$ cat src/rtl/chirp_cfg_pkg.sv
// Shared constants and state encodings for the chirp configuration loader.
// No logic; imported by the UART receiver and the frame parser.
// Frame layout: SYNC, CMD{opcode[7:6],addr[5:0]}, DATA, CHK = CMD ^ DATA.
package chirp_cfg_pkg;

    localparam logic [7:0] SYNC_BYTE        = 8'hA5;
    localparam logic [1:0] OPC_WRITE        = 2'b00;
    localparam logic [1:0] OPC_START        = 2'b01;
    localparam int         CLKS_PER_BIT_DEF = 1042;

    typedef enum logic [1:0] {
        P_IDLE,
        P_GOT_SYNC,
        P_GOT_CMD,
        P_GOT_DATA
    } parse_state_t;

    typedef enum logic [2:0] {
        RX_IDLE,
        RX_START,
        RX_DATA,
        RX_STOP,
        RX_WAIT_HIGH
    } rx_state_t;

endpackage

$ cat src/rtl/uart_cfg_loader_if.sv
// Register-write / control strobe bundle from the config loader to chirpmod.
// Pure wiring; strobes are single-cycle, no backpressure.
// addr/data hold their value between write strobes.
interface uart_cfg_loader_if #(
    parameter int ADDR_WIDTH = 6,
    parameter int DATA_WIDTH = 8
);
    logic                  o_wr_en;
    logic [ADDR_WIDTH-1:0] o_addr;
    logic [DATA_WIDTH-1:0] o_data;
    logic                  o_start;
    logic                  o_err;
    logic                  o_busy;

    modport master (
        output o_wr_en, o_addr, o_data, o_start, o_err, o_busy
    );

    modport slave (
        input  o_wr_en, o_addr, o_data, o_start, o_err, o_busy
    );
endinterface

$ cat src/rtl/uart_rx_byte.sv
// 8N1 UART byte receiver with 2-FF input synchroniser.
// Latency: byte_valid one cycle after the mid-stop-bit sample.
// No backpressure: byte_valid/frame_err are single-cycle pulses.
module uart_rx_byte
    import chirp_cfg_pkg::*;
#(
    parameter int CLKS_PER_BIT = CLKS_PER_BIT_DEF
) (
    input  logic       clk,
    input  logic       rst_n,
    input  logic       rx,
    output logic       byte_valid,
    output logic [7:0] rx_byte,
    output logic       frame_err,
    output logic       rx_active
);
    localparam int            CW   = $clog2(CLKS_PER_BIT);
    localparam logic [CW-1:0] HALF = CW'(CLKS_PER_BIT / 2);
    localparam logic [CW-1:0] LAST = CW'(CLKS_PER_BIT - 1);

    rx_state_t     state;
    logic [CW-1:0] cnt;
    logic [2:0]    bit_idx;
    logic [7:0]    shreg;
    logic          rx_meta, rx_sync, rx_prev;

    // Idle-high line: synchroniser and edge-detect flops reset to 1.
    always_ff @(posedge clk or negedge rst_n) begin
        if (!rst_n) begin
            rx_meta <= 1'b1;
            rx_sync <= 1'b1;
            rx_prev <= 1'b1;
        end else begin
            rx_meta <= rx;
            rx_sync <= rx_meta;
            rx_prev <= rx_sync;
        end
    end

    always_ff @(posedge clk or negedge rst_n) begin
        if (!rst_n) begin
            state      <= RX_IDLE;
            cnt        <= '0;
            bit_idx    <= '0;
            shreg      <= '0;
            rx_byte    <= '0;
            byte_valid <= 1'b0;
            frame_err  <= 1'b0;
        end else begin
            byte_valid <= 1'b0;
            frame_err  <= 1'b0;
            case (state)
                RX_IDLE: begin
                    cnt <= '0;
                    if (rx_prev && !rx_sync)
                        state <= RX_START;
                end
                RX_START: begin
                    if (cnt == HALF) begin
                        cnt     <= '0;
                        bit_idx <= '0;
                        state   <= rx_sync ? RX_IDLE : RX_DATA;
                    end else begin
                        cnt <= cnt + 1'b1;
                    end
                end
                RX_DATA: begin
                    if (cnt == LAST) begin
                        cnt   <= '0;
                        shreg <= {rx_sync, shreg[7:1]};
                        if (bit_idx == 3'd7)
                            state <= RX_STOP;
                        else
                            bit_idx <= bit_idx + 1'b1;
                    end else begin
                        cnt <= cnt + 1'b1;
                    end
                end
                RX_STOP: begin
                    if (cnt == LAST) begin
                        cnt <= '0;
                        if (rx_sync) begin
                            byte_valid <= 1'b1;
                            rx_byte    <= shreg;
                            state      <= RX_IDLE;
                        end else begin
                            frame_err <= 1'b1;
                            state     <= RX_WAIT_HIGH;
                        end
                    end else begin
                        cnt <= cnt + 1'b1;
                    end
                end
                RX_WAIT_HIGH: begin
                    // A held-low line must not re-trigger a start until it idles.
                    if (rx_sync)
                        state <= RX_IDLE;
                end
                default: state <= RX_IDLE;
            endcase
        end
    end

    assign rx_active = (state != RX_IDLE);

endmodule

$ cat src/rtl/uart_cfg_loader.sv
// UART command-frame parser: A5,CMD,DATA,CHK -> register write / start pulse.
// Latency: strobe one cycle after CHK byte_valid; timeout after TIMEOUT_BITS bit-times idle.
// No backpressure: outputs are single-cycle strobes, malformed frames are dropped with o_err.
module uart_cfg_loader
    import chirp_cfg_pkg::*;
#(
    parameter int CLKS_PER_BIT = CLKS_PER_BIT_DEF,
    parameter int ADDR_WIDTH   = 6,
    parameter int DATA_WIDTH   = 8,
    parameter int TIMEOUT_BITS = 20
) (
    input  logic              i_clk,
    input  logic              i_rst_n,
    input  logic              i_rx,
    uart_cfg_loader_if.master cfg
);
    localparam int            TMO_LIMIT = TIMEOUT_BITS * CLKS_PER_BIT;
    localparam int            TW        = $clog2(TMO_LIMIT + 1);
    localparam logic [TW-1:0] TMO_MAX   = TW'(TMO_LIMIT);

    logic       byte_valid, frame_err, rx_active;
    logic [7:0] rx_byte;

    uart_rx_byte #(
        .CLKS_PER_BIT (CLKS_PER_BIT)
    ) u_rx (
        .clk        (i_clk),
        .rst_n      (i_rst_n),
        .rx         (i_rx),
        .byte_valid (byte_valid),
        .rx_byte    (rx_byte),
        .frame_err  (frame_err),
        .rx_active  (rx_active)
    );

    parse_state_t          pstate;
    logic [7:0]            cmd_q, data_q;
    logic [TW-1:0]         tmo_cnt;
    logic                  wr_en_q, start_q, err_q;
    logic [ADDR_WIDTH-1:0] addr_q;
    logic [DATA_WIDTH-1:0] wdata_q;

    always_ff @(posedge i_clk or negedge i_rst_n) begin
        if (!i_rst_n) begin
            pstate  <= P_IDLE;
            cmd_q   <= '0;
            data_q  <= '0;
            tmo_cnt <= '0;
            wr_en_q <= 1'b0;
            start_q <= 1'b0;
            err_q   <= 1'b0;
            addr_q  <= '0;
            wdata_q <= '0;
        end else begin
            wr_en_q <= 1'b0;
            start_q <= 1'b0;
            err_q   <= 1'b0;
            // frame_err and timeout share one branch so they never double-pulse o_err.
            if (frame_err || (pstate != P_IDLE && tmo_cnt == TMO_MAX)) begin
                err_q   <= 1'b1;
                pstate  <= P_IDLE;
                tmo_cnt <= '0;
            end else if (byte_valid) begin
                tmo_cnt <= '0;
                case (pstate)
                    P_IDLE: begin
                        if (rx_byte == SYNC_BYTE)
                            pstate <= P_GOT_SYNC;
                    end
                    P_GOT_SYNC: begin
                        cmd_q  <= rx_byte;
                        pstate <= P_GOT_CMD;
                    end
                    P_GOT_CMD: begin
                        data_q <= rx_byte;
                        pstate <= P_GOT_DATA;
                    end
                    P_GOT_DATA: begin
                        pstate <= P_IDLE;
                        if (rx_byte == (cmd_q ^ data_q) && cmd_q[7:6] == OPC_WRITE) begin
                            wr_en_q <= 1'b1;
                            addr_q  <= cmd_q[ADDR_WIDTH-1:0];
                            wdata_q <= data_q;
                        end else if (rx_byte == (cmd_q ^ data_q) && cmd_q[7:6] == OPC_START) begin
                            start_q <= 1'b1;
                        end else begin
                            err_q <= 1'b1;
                        end
                    end
                    default: pstate <= P_IDLE;
                endcase
            end else if (pstate != P_IDLE && !rx_active) begin
                // Frozen while a byte is in flight so a slow byte is never cut.
                tmo_cnt <= tmo_cnt + 1'b1;
            end
        end
    end

    assign cfg.o_wr_en = wr_en_q;
    assign cfg.o_addr  = addr_q;
    assign cfg.o_data  = wdata_q;
    assign cfg.o_start = start_q;
    assign cfg.o_err   = err_q;
    assign cfg.o_busy  = (pstate != P_IDLE);

endmodule

$ cat src/flat_wrapper.sv
// flat-port wrapper written by rule: the top's interface ports become plain ports
module uart_cfg_loader_flat import chirp_cfg_pkg::*;
#(
    parameter int CLKS_PER_BIT = CLKS_PER_BIT_DEF,
    parameter int ADDR_WIDTH   = 6,
    parameter int DATA_WIDTH   = 8,
    parameter int TIMEOUT_BITS = 20
)
  (i_clk, i_rst_n, i_rx, cfg_o_wr_en, cfg_o_addr, cfg_o_data, cfg_o_start, cfg_o_err, cfg_o_busy);
  uart_cfg_loader_if #(.ADDR_WIDTH(ADDR_WIDTH), .DATA_WIDTH(DATA_WIDTH)) cfg_i ();
  input  logic i_clk;
  input  logic i_rst_n;
  input  logic i_rx;
  output wire logic [$bits(cfg_i.o_wr_en)-1:0] cfg_o_wr_en;
  output wire logic [$bits(cfg_i.o_addr)-1:0] cfg_o_addr;
  output wire logic [$bits(cfg_i.o_data)-1:0] cfg_o_data;
  output wire logic [$bits(cfg_i.o_start)-1:0] cfg_o_start;
  output wire logic [$bits(cfg_i.o_err)-1:0] cfg_o_err;
  output wire logic [$bits(cfg_i.o_busy)-1:0] cfg_o_busy;
  assign cfg_o_wr_en = cfg_i.o_wr_en;
  assign cfg_o_addr = cfg_i.o_addr;
  assign cfg_o_data = cfg_i.o_data;
  assign cfg_o_start = cfg_i.o_start;
  assign cfg_o_err = cfg_i.o_err;
  assign cfg_o_busy = cfg_i.o_busy;
  uart_cfg_loader #(.CLKS_PER_BIT(CLKS_PER_BIT), .ADDR_WIDTH(ADDR_WIDTH), .DATA_WIDTH(DATA_WIDTH), .TIMEOUT_BITS(TIMEOUT_BITS)) u_core (.i_clk(i_clk), .i_rst_n(i_rst_n), .i_rx(i_rx), .cfg(cfg_i));
endmodule
$ cat config.mk
export PLATFORM = asap7
export DESIGN_NAME = uart_cfg_loader_flat
export DESIGN_NICKNAME = d
export VERILOG_FILES = /design/src/rtl/chirp_cfg_pkg.sv /design/src/rtl/uart_cfg_loader_if.sv /design/src/rtl/uart_rx_byte.sv /design/src/rtl/uart_cfg_loader.sv /design/src/flat_wrapper.sv
export SDC_FILE = /design/constraint.sdc
export NUM_CORES = 1
export LEC_CHECK = 0
export BUFFER_PORTS_ARGS = -buffer_cell BUFx2_ASAP7_75t_R
export CAP_MARGIN = 20
export CORE_ASPECT_RATIO = 0.8
export CORE_MARGIN = 1.2
export CORE_UTILIZATION = 35
export CORNER = BC
export DETAILED_ROUTE_END_ITERATION = 16
export PLACE_DENSITY_LB_ADDON = 0.3
export RECOVER_POWER = 50
export SETUP_SLACK_MARGIN = 40.0
export SLEW_MARGIN = 20
export SYNTH_ARGS = -nofsm -noshare
export SYNTH_HDL_FRONTEND = slang
export SYNTH_HIERARCHICAL = 1
export SYNTH_MINIMUM_KEEP_SIZE = 0
export SYNTH_SLANG_ARGS = --single-unit
$ cat constraint.sdc
# times in ps, capacitances in fF
create_clock -name i_clk -period 380 [get_ports i_clk]
set_clock_uncertainty 20 [all_clocks]
set_input_delay 0 -clock i_clk [delete_from_list [all_inputs] [get_ports i_clk]]
set_output_delay 0 -clock i_clk [all_outputs]
set_load 0.5 [all_outputs]
### Yosys cells after proc, flatten, opt, wreduce, memory -nomap -nowiden

Cells that the tools add are included.

* register bits: 88
* input bits: 3
* output and inout port bits: 18

* bitwise logic cells: 2
* add/sub/neg operators: 3
* muxes and demuxes: 43
* reduce and logical (&&, ||, !) cells: 26
* equal/unequal tests: 22

Operator list (count)
* two-way mux 15 bit: 3
* case mux 11 bit (3 select lines): 1
* two-way mux 3 bit: 10
* two-way mux 11 bit: 2
* two-way mux 1 bit: 20
* adder 15 x 1 -> 15 bit (second input constant): 1
* == test 15 bit (second input constant): 1
* case mux 3 bit (5 select lines): 1
* != test 2 bit (second input constant): 7
* adder 11 x 1 -> 11 bit (second input constant): 1
* == test 11 x 10 -> 1 bit (second input constant): 1
* == test 11 bit (second input constant): 1
* AND reduction 3 bit: 3
* nonzero test 3 bit: 3
* == test 8 bit: 1
* == test 8 bit (second input constant): 1
* two-way mux 2 bit: 4
* case mux 2 bit (4 select lines): 1
* AND reduction 4 bit: 2
* XOR 8 bit: 1
* == test 3 x 2 -> 1 bit (second input constant): 2
* == test 3 bit (second input constant): 2
* case mux 3 bit (2 select lines): 1
* AND reduction 6 bit: 1
* 14 further kinds: 25

### Logic depth before layout (Yosys ltp)

Gate-level depths: netlist (run 1).

* depth in word-level cells: 8
* depth in mapped cells: 8

### Hierarchy

The synthesis (run 1) kept the hierarchy.

By module, submodules not included
* uart_cfg_loader: area each 37.733 µm², cells each 246, times used 1
* uart_rx_byte: area each 27.440 µm², cells each 181, times used 1

### Worst setup path after synthesis (run 1)

OpenSTA, ideal clock, no wires.

* path kind: register to register
* start: register u_core.u_rx.state[0]
* end: register u_core.tmo_cnt[14]
* buffers on the path: 1
* path slack: 116.2 ps
* arrival time: 229.1 ps
* library setup time: 14.6 ps
* cell stages (with the launch flop): 9
* data required time: 345.4 ps
* clock period less this slack: 263.8 ps
* path through: DFFASRHQNx1 -> BUFx2 -> AND3x1 -> INVx1 -> AO211x2 -> OR5x1 -> OR5x1 -> XOR2x2 -> AND2x2

* cells in the longest elaborated chain, start to end: 4

RTL lines
* from (decl): RTL line uart_rx_byte.sv:21 `rx_state_t state;`
* from (signal assigned): RTL line uart_rx_byte.sv:62 `state <= rx_sync ? RX_IDLE : RX_DATA;`
* nonzero test 3 bit: RTL line uart_rx_byte.sv:104 `assign rx_active = (state != RX_IDLE);`
* via u_core.rx_active: RTL line uart_cfg_loader.sv:21 `logic byte_valid, frame_err, rx_active;`
* zero test 1 bit: RTL line uart_cfg_loader.sv:92 `end else if (pstate != P_IDLE && !rx_active) begin`
* logical AND 1 bit: RTL line uart_cfg_loader.sv:92
* nonzero test 3 bit (no line)
* to (signal assigned): RTL line uart_cfg_loader.sv:94 `tmo_cnt <= tmo_cnt + 1'b1;`
* to (decl): RTL line uart_cfg_loader.sv:38 `logic [TW-1:0] tmo_cnt;`

The timed path passes the listed nets, and every way through them passes these cells.
A chain may end at the register's enable or synchronous reset.

### Worst setup path after layout (run 1)

* start: register u_core.u_rx.state[2]
* end: register u_core.tmo_cnt[14]

The elaborated chain is that of the path after synthesis.

==> impl_metrics.toml, run 1 <==
[synth]
synth_comb_area_leader = "simple AND/OR/NAND/NOR gates"
ys_ff_latch = 88
synth_compound_area_frac = 0.119
ys_warn_count = 34
synthTopCellsByArea = "DFFASRHQNx1 (51%), AND3x1 (5.2%), NAND2x1 (5.2%)"
ys_async_sr_fraction = 1.00
synth_ff_type = "DFFASRHQNx1"
avgSynthCellArea_sq_um = 0.153
synth_cells = 427
yosysSeqAreaShare = 0.512
syn_area_sq_um = 65.2
synthAdderAreaFrac = 0
synth_simple_gate_area_share = 0.255
synth_cell_types = 37
synth_xor_area_frac = 0.0470
synth_top_area_cell = "DFFASRHQNx1"
synth_top_area_share = 0.512

[finish]
drive_gt1_frac = 0.204
syn_to_final_growth_pct = 13.5
post-route-util = 0.410
fin_area_sq_um = 74.0
antenna-diode-count = 0
final_cell_mix = "DFFASRHQNx1 (88), TIEHIx1 (88), INVx1 (52)"
fin_nets = 543

[pwr]
ir_worst_vdd_v = 0.00304
internal_power_uw = 412
p_sw_frac = 0.332
switching_power_uw = 204
powerDensity_mw_per_mm2 = 8320
total_power_uw = 616
p_comb_frac = 0.183
power_frac_seq = 0.426
p_leak_nw = 35.1
clkPwrFrac = 0.391

[setup_path]
start_kind = "register"
cp_max_fo = 9
critical_path_class = "register to register"
r2r-start = "u_core/u_rx/state[2]$_DFFE_PN0P_"
cp.arrival_ps = 300
crit_required_ps = 395
reg2reg_slack_ps = 95
ff2ff_path_depth = 7
cp-end-kind = "register"
r2r_end = "u_core/tmo_cnt[14]$_DFFE_PN0P_"

[outcome]
status = "finished clean"

[clocking]
cts.clk_slew.worst_paths_ps = 21
h-tree-depth = 3
insertion_delay_ps = 49
cts_tree = "done"
ctsResizeCount = 0
cts_root_buffer = "BUFx4"
clockBufferDepth = 2
cts_sinks = 88
cts_made_buffers = 9

[sta]
relSlewSlack = 0.479
finalMaxSlewViolations = 0
setup_slack_ps = 95.0
setup_viol = 0
tightest_slew_ps = 167
fin_crit_sh = 0.750
tns_ps = 0
fin_crit_ps = 285
timing.fmax_ghz = 3.51
finalHoldViolations = 0
rsz0062_at_grt = "false"

[place]
pre_cts_ws_ps = 97.3
place.port_buffers = 20
gp_congestion = 0.500
dp.final_hpwl_microns = 753
placed_cell_area_sq_um = 71.2

[die]
fp-row-count = 44
io_pins = 21
start_util = 0.362
chipWidth_microns = 17.7
fp.dieArea_sq_um = 258
fp.coreArea_sq_um = 180
die_h_microns = 14.6

[detailed_routing]
dr.pass1.iters = 2
dr.max_layer_used = "M5"
wl_mm = 1.09
dr.first_iter.drc_count = 88
wl_m3_microns = 517
wl_per_cell_microns = 1.72
drtAntennaViolNets = 0
wl_m4_microns = 86
vias = 4170
drt-m2-wl_microns = 471
routed_via_density = 6.60
drcViolationCount = 0

[grt]
grt_first_pass_wirelength_mm = 1.83
grtUsageTotal = 0.0543
grt_start_max_net_pins = 47
overflow = 0
grt_pass1_vias = 3824

[run]
maxCapViolCount = 0

[worst_hold_path]
hold_class = "input pin to asynchronous set/reset pin"
sequential cells by signal (all words and copies together), names as in the netlist:
name and count:
u_core/tmo_cnt 15, u_core/u_rx/cnt 11, u_core/u_rx/bit_idx 3, u_core/cmd_q 8, u_core/u_rx/frame_err 1, u_core/cfg.o_wr_en 1
u_core/u_rx/shreg 8, u_core/u_rx/rx_meta 1, u_core/cfg.o_err 1, u_core/cfg.o_data 8, u_core/u_rx/rx_sync 1, u_core/data_q 8
u_core/u_rx/state 3, u_core/u_rx/byte_valid 1, u_core/u_rx/rx_byte 8, u_core/u_rx/rx_prev 1, u_core/cfg.o_start 1, u_core/pstate 2
u_core/cfg.o_addr 6
final cells by class:
type,count,area (sq um)
Timing Repair Buffer,34,2.48
Multi-Input combinational cell,266,27.4
Tie cell,88,3.85
Inverter,53,2.35
Clock buffer,14,1.87
Tap cell,88,2.57
Sequential cell,88,33.4
Fill cell,892,106
Clock inverter,1,0.0729
power by group through the flow:
stage	Combinational, mW	Sequential [mW]	Clock [mW]
finish	0.113	0.262	0.241
global route	0.119	0.265	0.256
CTS	0.113	0.263	0.245
detailed placement	0.109	0.269	0
global placement	0.109	0.268	0
floorplan	0.104	0.262	0
metal layers:
metal	track usage	vias to the layer above
M5	0.0100	0
M4	0.0238	9
M7	0	-
M2	0.130	2403
M3	0.102	180
M6	0	0
M1	-	1578
kinds of logic after synthesis:
family,count (synthesis)
AO/OA/AOI/OAI,71
XOR/XNOR,19
AND/OR/NAND/NOR,176
flip-flops,88
buffers and inverters,71
other,2
stage by stage:
stage                     hold WS (ps)  instances
final                             3.70        632
after global placement           -18.8        604
after CTS                         3.98        632
after detailed placement         -18.9        604
after floorplan                  -45.8        513
after global routing              8.26        632
synth_stat cells, types with 5 or more instances:
master       number
OR4x1             9
BUFx2             9
OR5x1             6
AND3x1           39
AOI21x1          24
OA211x2           5
AO21x1           21
INVx1            52
NAND2x1          39
DFFASRHQNx1      88
AND2x2           10
OAI21x1           5
OR2x2            11
OA21x2           10
XNOR2x2           8
XOR2x2           10
OR3x1            13
NOR2x1           19
AND4x1           23
worst max-delay path, stage by stage, from the launching register on:
cell	delay [ps]
DFFASRHQNx1	69
AND3x1	22
INVx1	10
AO211x2	26
OR5x1	43
OR5x1	39
XOR2x2	26
AND2x2	14
worst max-delay path by stage:
stage	startpoint	to	slack, ps	cells after the start
2_1_floorplan	u_core/u_rx/state[0]$_DFFE_PN0P_	u_core/tmo_cnt[14]$_DFFE_PN0P_	116	8
3_3_place_gp	u_core/u_rx/state[2]$_DFFE_PN0P_	u_core/tmo_cnt[14]$_DFFE_PN0P_	101	7
3_5_place_dp	u_core/u_rx/state[2]$_DFFE_PN0P_	u_core/tmo_cnt[14]$_DFFE_PN0P_	97	7
4_1_cts	u_core/u_rx/state[2]$_DFFE_PN0P_	u_core/tmo_cnt[14]$_DFFE_PN0P_	95	7
5_1_grt	u_core/u_rx/state[2]$_DFFE_PN0P_	u_core/tmo_cnt[14]$_DFFE_PN0P_	90	7
6_report	u_core/u_rx/state[2]$_DFFE_PN0P_	u_core/tmo_cnt[14]$_DFFE_PN0P_	95	7
what timing repair did:
action / 4_1_cts / 5_1_grt
endpoints found under the hold margin: 43 / 0
hold buffers: 13 / 0
setup buffers: 0 / 0
Power figures use the tool's default switching activity.
==> run 2, diff against run 1 <==
Settings changed: ABC_AREA from default to 1.
Clock period 380 ps to 250 ps, I/O delays scaled along.
==> run 2 against run 1 <==
Against the previous run: clock power is 35% higher; sequential power is 38% higher; final cell count is 34% higher; global-route usage is 0.065 points higher; total power is 76% higher; combinational power grew to 3.5 times the previous value; sequential share of layout area is 11 points lower; clock-buffer cell count is 2 lower; wire length is 21% higher; die area is 18% higher; critical path type unchanged; largest cell class is now multi-input combinational cells; largest power group is now combinational logic.
==> impl_metrics.toml, run 2 <==
[finish]
largest_reg_flops = 15
fin_area_sq_um = 97.4
multiInputGateArea_sq_um = 40.3
post-route-util = 0.440
regArea_sq_um = 33.4
drive_gt1_frac = 0.357
reg_top3 = "u_core/tmo_cnt (15), u_core/u_rx/cnt (11)"
fillers = 1052
final_cell_mix = "DFFASRHQNx1 (88), TIEHIx1 (88), INVx1 (85)"
regMostFlops = "u_core/tmo_cnt"
syn_to_final_growth_pct = 23.1
antenna-diode-count = 0
fin_nets = 745

[die]
die_h_microns = 15.8
fp.dieArea_sq_um = 304
io_pins = 21
start_util = 0.357
fp.coreArea_sq_um = 221
fp-row-count = 49
chipWidth_microns = 19.2

[grt]
use_m3 = 0.109
grt_use_m4 = 0.0170
grt_start_max_net_pins = 31
grtUsageTotal = 0.0550
grt_first_pass_wirelength_mm = 2.16
grt_pass1_vias = 4532
grtUsagem2 = 0.131
overflow = 0
top_usage_layer = "M2"

[setup_path]
cp.arrival_ps = 235
start_kind = "register"
crit_path_start = "u_core/tmo_cnt[14]$_DFFE_PN0P_"
cp_max_fo = 6
reg2reg_slack_ps = 31
r2r_end = "u_core/cfg.o_addr[5]$_DFFE_PN0P_"
ff2ff_path_depth = 10
path_cells = "INVx2 > NAND2x1 > NOR2x1 > NAND3x1 > OAI21x1 > NOR2x2 > NAND2x2 > BUFx6f > OAI21x1 > NAND2x2"
slowest_stage = "DFFASRHQNx1"
critPathTopFamily = "simple AND/OR/NAND/NOR gates"
crit_required_ps = 266
max_stage_delay_ps = 49
r2r-start = "u_core/tmo_cnt[14]$_DFFE_PN0P_"
cp-end-kind = "register"
crit_buf_inv = 2
critical_path_class = "register to register"

[synth]
syn_area_sq_um = 79.1
synth_ff_type = "DFFASRHQNx1"
synth_common_cells = "INVx1 (92), DFFASRHQNx1 (88), NOR2x1 (63)"
synth_top_area_cell = "DFFASRHQNx1"
yosysMostFrequentCell = "INVx1"
synth_top_area_share = 0.422
avgSynthCellArea_sq_um = 0.146
ys_async_sr_fraction = 1.00
yosysSeqAreaShare = 0.422
synthTopCellsByArea = "DFFASRHQNx1 (42%), NOR2x1 (7.0%), NAND2x1 (6.4%)"
synth_cells = 542
ys_warn_count = 34
synth_cell_types = 35
ys_ff_latch = 88

[sta]
setup_viol = 0
relSlewSlack = 0.607
tightest_slew_ps = 126
finalMaxSlewViolations = 0
fin_crit_sh = 0.877
tns_ps = 0
fin_crit_ps = 219
rsz0062_at_grt = "true"
finalHoldViolations = 0
timing.fmax_ghz = 4.56

[clocking]
cts.clk_slew.worst_paths_ps = 21
cts_sinks = 88
cts_root_buffer = "BUFx4"
insertion_delay_ps = 49
clockBufferDepth = 2
h-tree-depth = 3
cts_made_buffers = 9
cts_tree = "done"

[worst_hold_path]
hold_class = "input pin to asynchronous set/reset pin"

[detailed_routing]
routed_via_density = 5.75
dr.pass1.iters = 4
dr.first_iter.drc_count = 71
drtAntennaViolNets = 0
vias = 4855
wl_per_cell_microns = 1.55
drcViolationCount = 0
wl_mm = 1.31

[outcome]
status = "finished clean"

[place]
dp.final_hpwl_microns = 910
gp_congestion = 0.533
place.port_buffers = 20
placed_cell_area_sq_um = 86.8

[run]
maxCapViolCount = 0

[pwr]
p_leak_nw = 56.8
powerDensity_mw_per_mm2 = 11200
ir_worst_vdd_v = 0.00593
total_power_mw = 1.09
==> run 2: worst max-delay path by stage <==
stage          cells past startpoint                          endpoint  slack (ps)
2_1_floorplan                      9  u_core/cfg.o_data[7]$_DFFE_PN0P_          26
3_3_place_gp                       8  u_core/cfg.o_data[5]$_DFFE_PN0P_          17
3_5_place_dp                       8  u_core/cfg.o_data[5]$_DFFE_PN0P_          14
4_1_cts                            9  u_core/cfg.o_addr[0]$_DFFE_PN0P_          32
5_1_grt                            9  u_core/cfg.o_addr[0]$_DFFE_PN0P_          22
6_report                          10  u_core/cfg.o_addr[5]$_DFFE_PN0P_          31
==> run 2: routing by layer <==
layer  wire [microns]  vias to the layer above
M7                  0                        -
M6                  0                        0
M5                 14                        0
M4                 75                       15
M3                659                      129
M2                563                     2748
M1                  -                     1963
==> run 2: kinds of logic after synthesis <==
| kind of cell | synth area share |
|---|---|
| flops | 0.422 |
| buf+inv | 0.0891 |
| simple gates | 0.318 |
| xor+xnor | 0.0588 |
| other cells | 0.00111 |
| compound gates | 0.111 |
==> run 2: cell type report <==
type / instances / area share
inverters: 101 / 0.0494
clock inverters: 4 / 0.00344
well taps: 98 / 0.0294
flip-flops and latches: 88 / 0.343
repair buffers: 115 / 0.108
multi-input cells: 339 / 0.413
tie cells: 88 / 0.0395
clock buffers: 12 / 0.0138
==> run 2: timing repair <==
item,4_1_cts,5_1_grt
setup endpoints to repair,63,64
endpoints found under the hold margin,45,0
setup buffers,40,22
pin swaps,22,28
cloned,2,3
gates resized for setup,11,25
hold buffers,14,0
==> run 2: where the power goes <==
part | switching, mW | internal [mW] | leakage (nW)
registers | 0.0263 | 0.336 | 8.88
clock network | 0.188 | 0.137 | 1.28
logic | 0.247 | 0.153 | 46.6
total | 0.461 | 0.625 | 56.8
==> run 2: tightest hold or removal path, cell delays in order <==
cell and delay [ps]:
BUFx2 10, BUFx2 11, BUFx2 11, BUFx2 11
BUFx2 13, BUFx2 37
==> run 2: through the flow <==
step | setup slack (ps) | std cells | hold slack (ps)
after floorplan | 26.4 | 628 | -45.8
after global placement | 17.1 | 748 | -18.8
after detailed placement | 14.3 | 748 | -18.8
after CTS | 31.6 | 820 | 6.85
after global routing | 22.2 | 845 | 7.50
final | 30.9 | 845 | 3.76
==> run 3, diff against run 2 <==
Settings changed: MAX_ROUTING_LAYER from default to M5.
==> run 3 against run 2 <==
Against the previous run: flip-flop and latch count did not move; critical path type unchanged; sequential share of layout area decreased by 0.28 points; first-iteration DRC count shrank 14%; clock-buffer cell count unchanged; largest cell class unchanged.
==> impl_metrics.toml, run 3 (same netlist as run 2, synthesis figures left out) <==
[finish]
drive_gt1_frac = 0.361
layout.cells.non_filler = 851
reg_top3 = "u_core/tmo_cnt (15), u_core/u_rx/cnt (11)"
syn_to_final_growth_pct = 24.2
largest_reg_flops = 15
fin_area_sq_um = 98.2
fin_nets = 752
regMostFlops = "u_core/tmo_cnt"
final_cell_mix = "DFFASRHQNx1 (88), TIEHIx1 (88), INVx1 (86)"
antenna-diode-count = 0

[clocking]
cts_made_buffers = 9
cts.clk_slew.worst_paths_ps = 20
cts_tree = "done"
clockBufferDepth = 2
cts_sinks = 88
insertion_delay_ps = 49
cts_root_buffer = "BUFx4"
h-tree-depth = 3

[grt]
grt_first_pass_wirelength_mm = 2.23
grt_pass1_vias = 4579
grt_start_max_net_pins = 27
grtUsageTotal = 0.0739
overflow = 0

[place]
dp.cells = 751
place.port_buffers = 20
dp.final_hpwl_microns = 929
placed_cell_area_sq_um = 87.0
gp_congestion = 0.595

[pwr]
p_sw_frac = 0.412
p_leak_nw = 57.7
powerDensity_mw_per_mm2 = 11700
switching_power_uw = 472
p_comb_frac = 0.379
ir_worst_vdd_v = 0.00500
power_frac_seq = 0.313
internal_power_uw = 674
clkPwrFrac = 0.308
total_power_mw = 1.15

[worst_hold_path]
hold_path_depth = 8
min_from = "i_rx"
hold_end = "u_core/u_rx/rx_meta$_DFF_PN1_"
hold_class = "input pin to register"

[setup_path]
slowest_stage = "DFFASRHQNx1"
path_cells = "INVx2 > XOR2x2 > XOR2x2 > NAND2x1 > NOR2x1 > NAND3x2 > BUFx6f > OAI21x1 > NAND2x2"
reg2reg_slack_ps = 29
start_kind = "register"
cp_max_fo = 5
ff2ff_path_depth = 9
crit_buf_inv = 2
worst_path_most_repeated_cell = "XOR2x2"
r2r-start = "u_core/u_rx/rx_byte[2]$_DFFE_PN0P_"
cp-end-kind = "register"
crit_required_ps = 266
max_stage_delay_ps = 48
critical_path_class = "register to register"
r2r_end = "u_core/cfg.o_data[5]$_DFFE_PN0P_"
critPathTopFamily = "simple AND/OR/NAND/NOR gates"
cp.arrival_ps = 237

[detailed_routing]
wl_per_cell_microns = 1.59
dr.first_iter.drc_count = 61
drtAntennaViolNets = 0
vias = 4896
wl_mm = 1.35
drcViolationCount = 0
routed_via_density = 5.75
dr.pass1.iters = 3

[sta]
finalHoldViolations = 0
setup_viol = 0
finalMaxSlewViolations = 0
timing.fmax_ghz = 4.52
tightest_slew_ps = 98.7
fin_crit_ps = 221
rsz0062_at_grt = "true"
relSlewSlack = 0.692
fin_crit_sh = 0.886
tns_ps = 0

[outcome]
status = "finished clean"

[die]
io_pins = 21
chipWidth_microns = 19.2
fp.dieArea_sq_um = 304
start_util = 0.357
fp-row-count = 49
die_h_microns = 15.8
fp.coreArea_sq_um = 221

[run]
maxCapViolCount = 0
==> run 3: cell count changes in the layout (fill, tap and decap cells not counted), sizes merged <==
cell  change
AND2      +1
INV       -1
BUF       +6
==> run 3: worst max path at each step <==
| stage | from | endpoint | cells after the start |
|---|---|---|---|
| after CTS | u_core/u_rx/rx_byte[2]$_DFFE_PN0P_ | u_core/cfg.o_data[5]$_DFFE_PN0P_ | 9 |
| final | u_core/u_rx/rx_byte[2]$_DFFE_PN0P_ | u_core/cfg.o_data[5]$_DFFE_PN0P_ | 9 |
| after floorplan | u_core/u_rx/rx_byte[6]$_DFFE_PN0P_ | u_core/cfg.o_data[7]$_DFFE_PN0P_ | 9 |
| after global placement | u_core/u_rx/rx_byte[2]$_DFFE_PN0P_ | u_core/cfg.o_data[5]$_DFFE_PN0P_ | 8 |
| after global routing | u_core/u_rx/rx_byte[2]$_DFFE_PN0P_ | u_core/cfg.o_data[5]$_DFFE_PN0P_ | 9 |
| after detailed placement | u_core/u_rx/rx_byte[2]$_DFFE_PN0P_ | u_core/cfg.o_data[5]$_DFFE_PN0P_ | 8 |
==> run 3: cell type report <==
cell class | instances | area (sq um)
tie cells | 88 | 3.85
inverters | 101 | 4.80
repair buffers | 121 | 11.1
well taps | 98 | 2.86
flip-flops and latches | 88 | 33.4
multi-input cells | 340 | 40.4
clock inverters | 3 | 0.277
clock buffers | 12 | 1.56
fillers | 1066 | 123
==> run 3: power groups by stage <==
| stage | Clock (mW) | Combinational [mW] | Sequential [mW] |
|---|---|---|---|
| final | 0.353 | 0.434 | 0.358 |
| after global placement | 0 | 0.356 | 0.373 |
| after floorplan | 0 | 0.306 | 0.381 |
| after global routing | 0.377 | 0.453 | 0.359 |
| after detailed placement | 0 | 0.359 | 0.374 |
| after CTS | 0.362 | 0.406 | 0.359 |
==> run 3: through the flow <==
step | hold slack [ps] | utilization | setup WS (ps)
floorplan | -45.8 | - | 26.4
global placement | -18.8 | 0.393 | 17.3
detailed placement | -18.7 | 0.393 | 13.0
CTS | 8.48 | 0.430 | 28.5
global route | 9.03 | 0.443 | 21.7
finish | 11.3 | 0.443 | 28.6
==> run 3: tightest hold or removal path: stages <==
cell	delay [ps]
BUFx2	10
BUFx2	12
BUFx2	12
BUFx2	12
BUFx2	12
BUFx2	12
BUFx2	12
BUFx2	12
==> run 3: repair_timing <==
action / CTS / global route
resized for setup: 23 / 16
hold buffers: 16 / 0
setup buffers: 42 / 19
endpoints found under the setup margin: 62 / 73
hold endpoints to repair: 68 / 0
pin swaps: 35 / 24
gates cloned: 5 / 3
==> run 3: metal layers <==
metal | GRT usage | share of wire | routed length (microns)
M6 | - | 0 | 0
M4 | 0.0157 | 0.051 | 69
M7 | - | 0 | 0
M3 | 0.112 | 0.51 | 692
M2 | 0.136 | 0.42 | 567
M5 | 0.0125 | 0.014 | 19
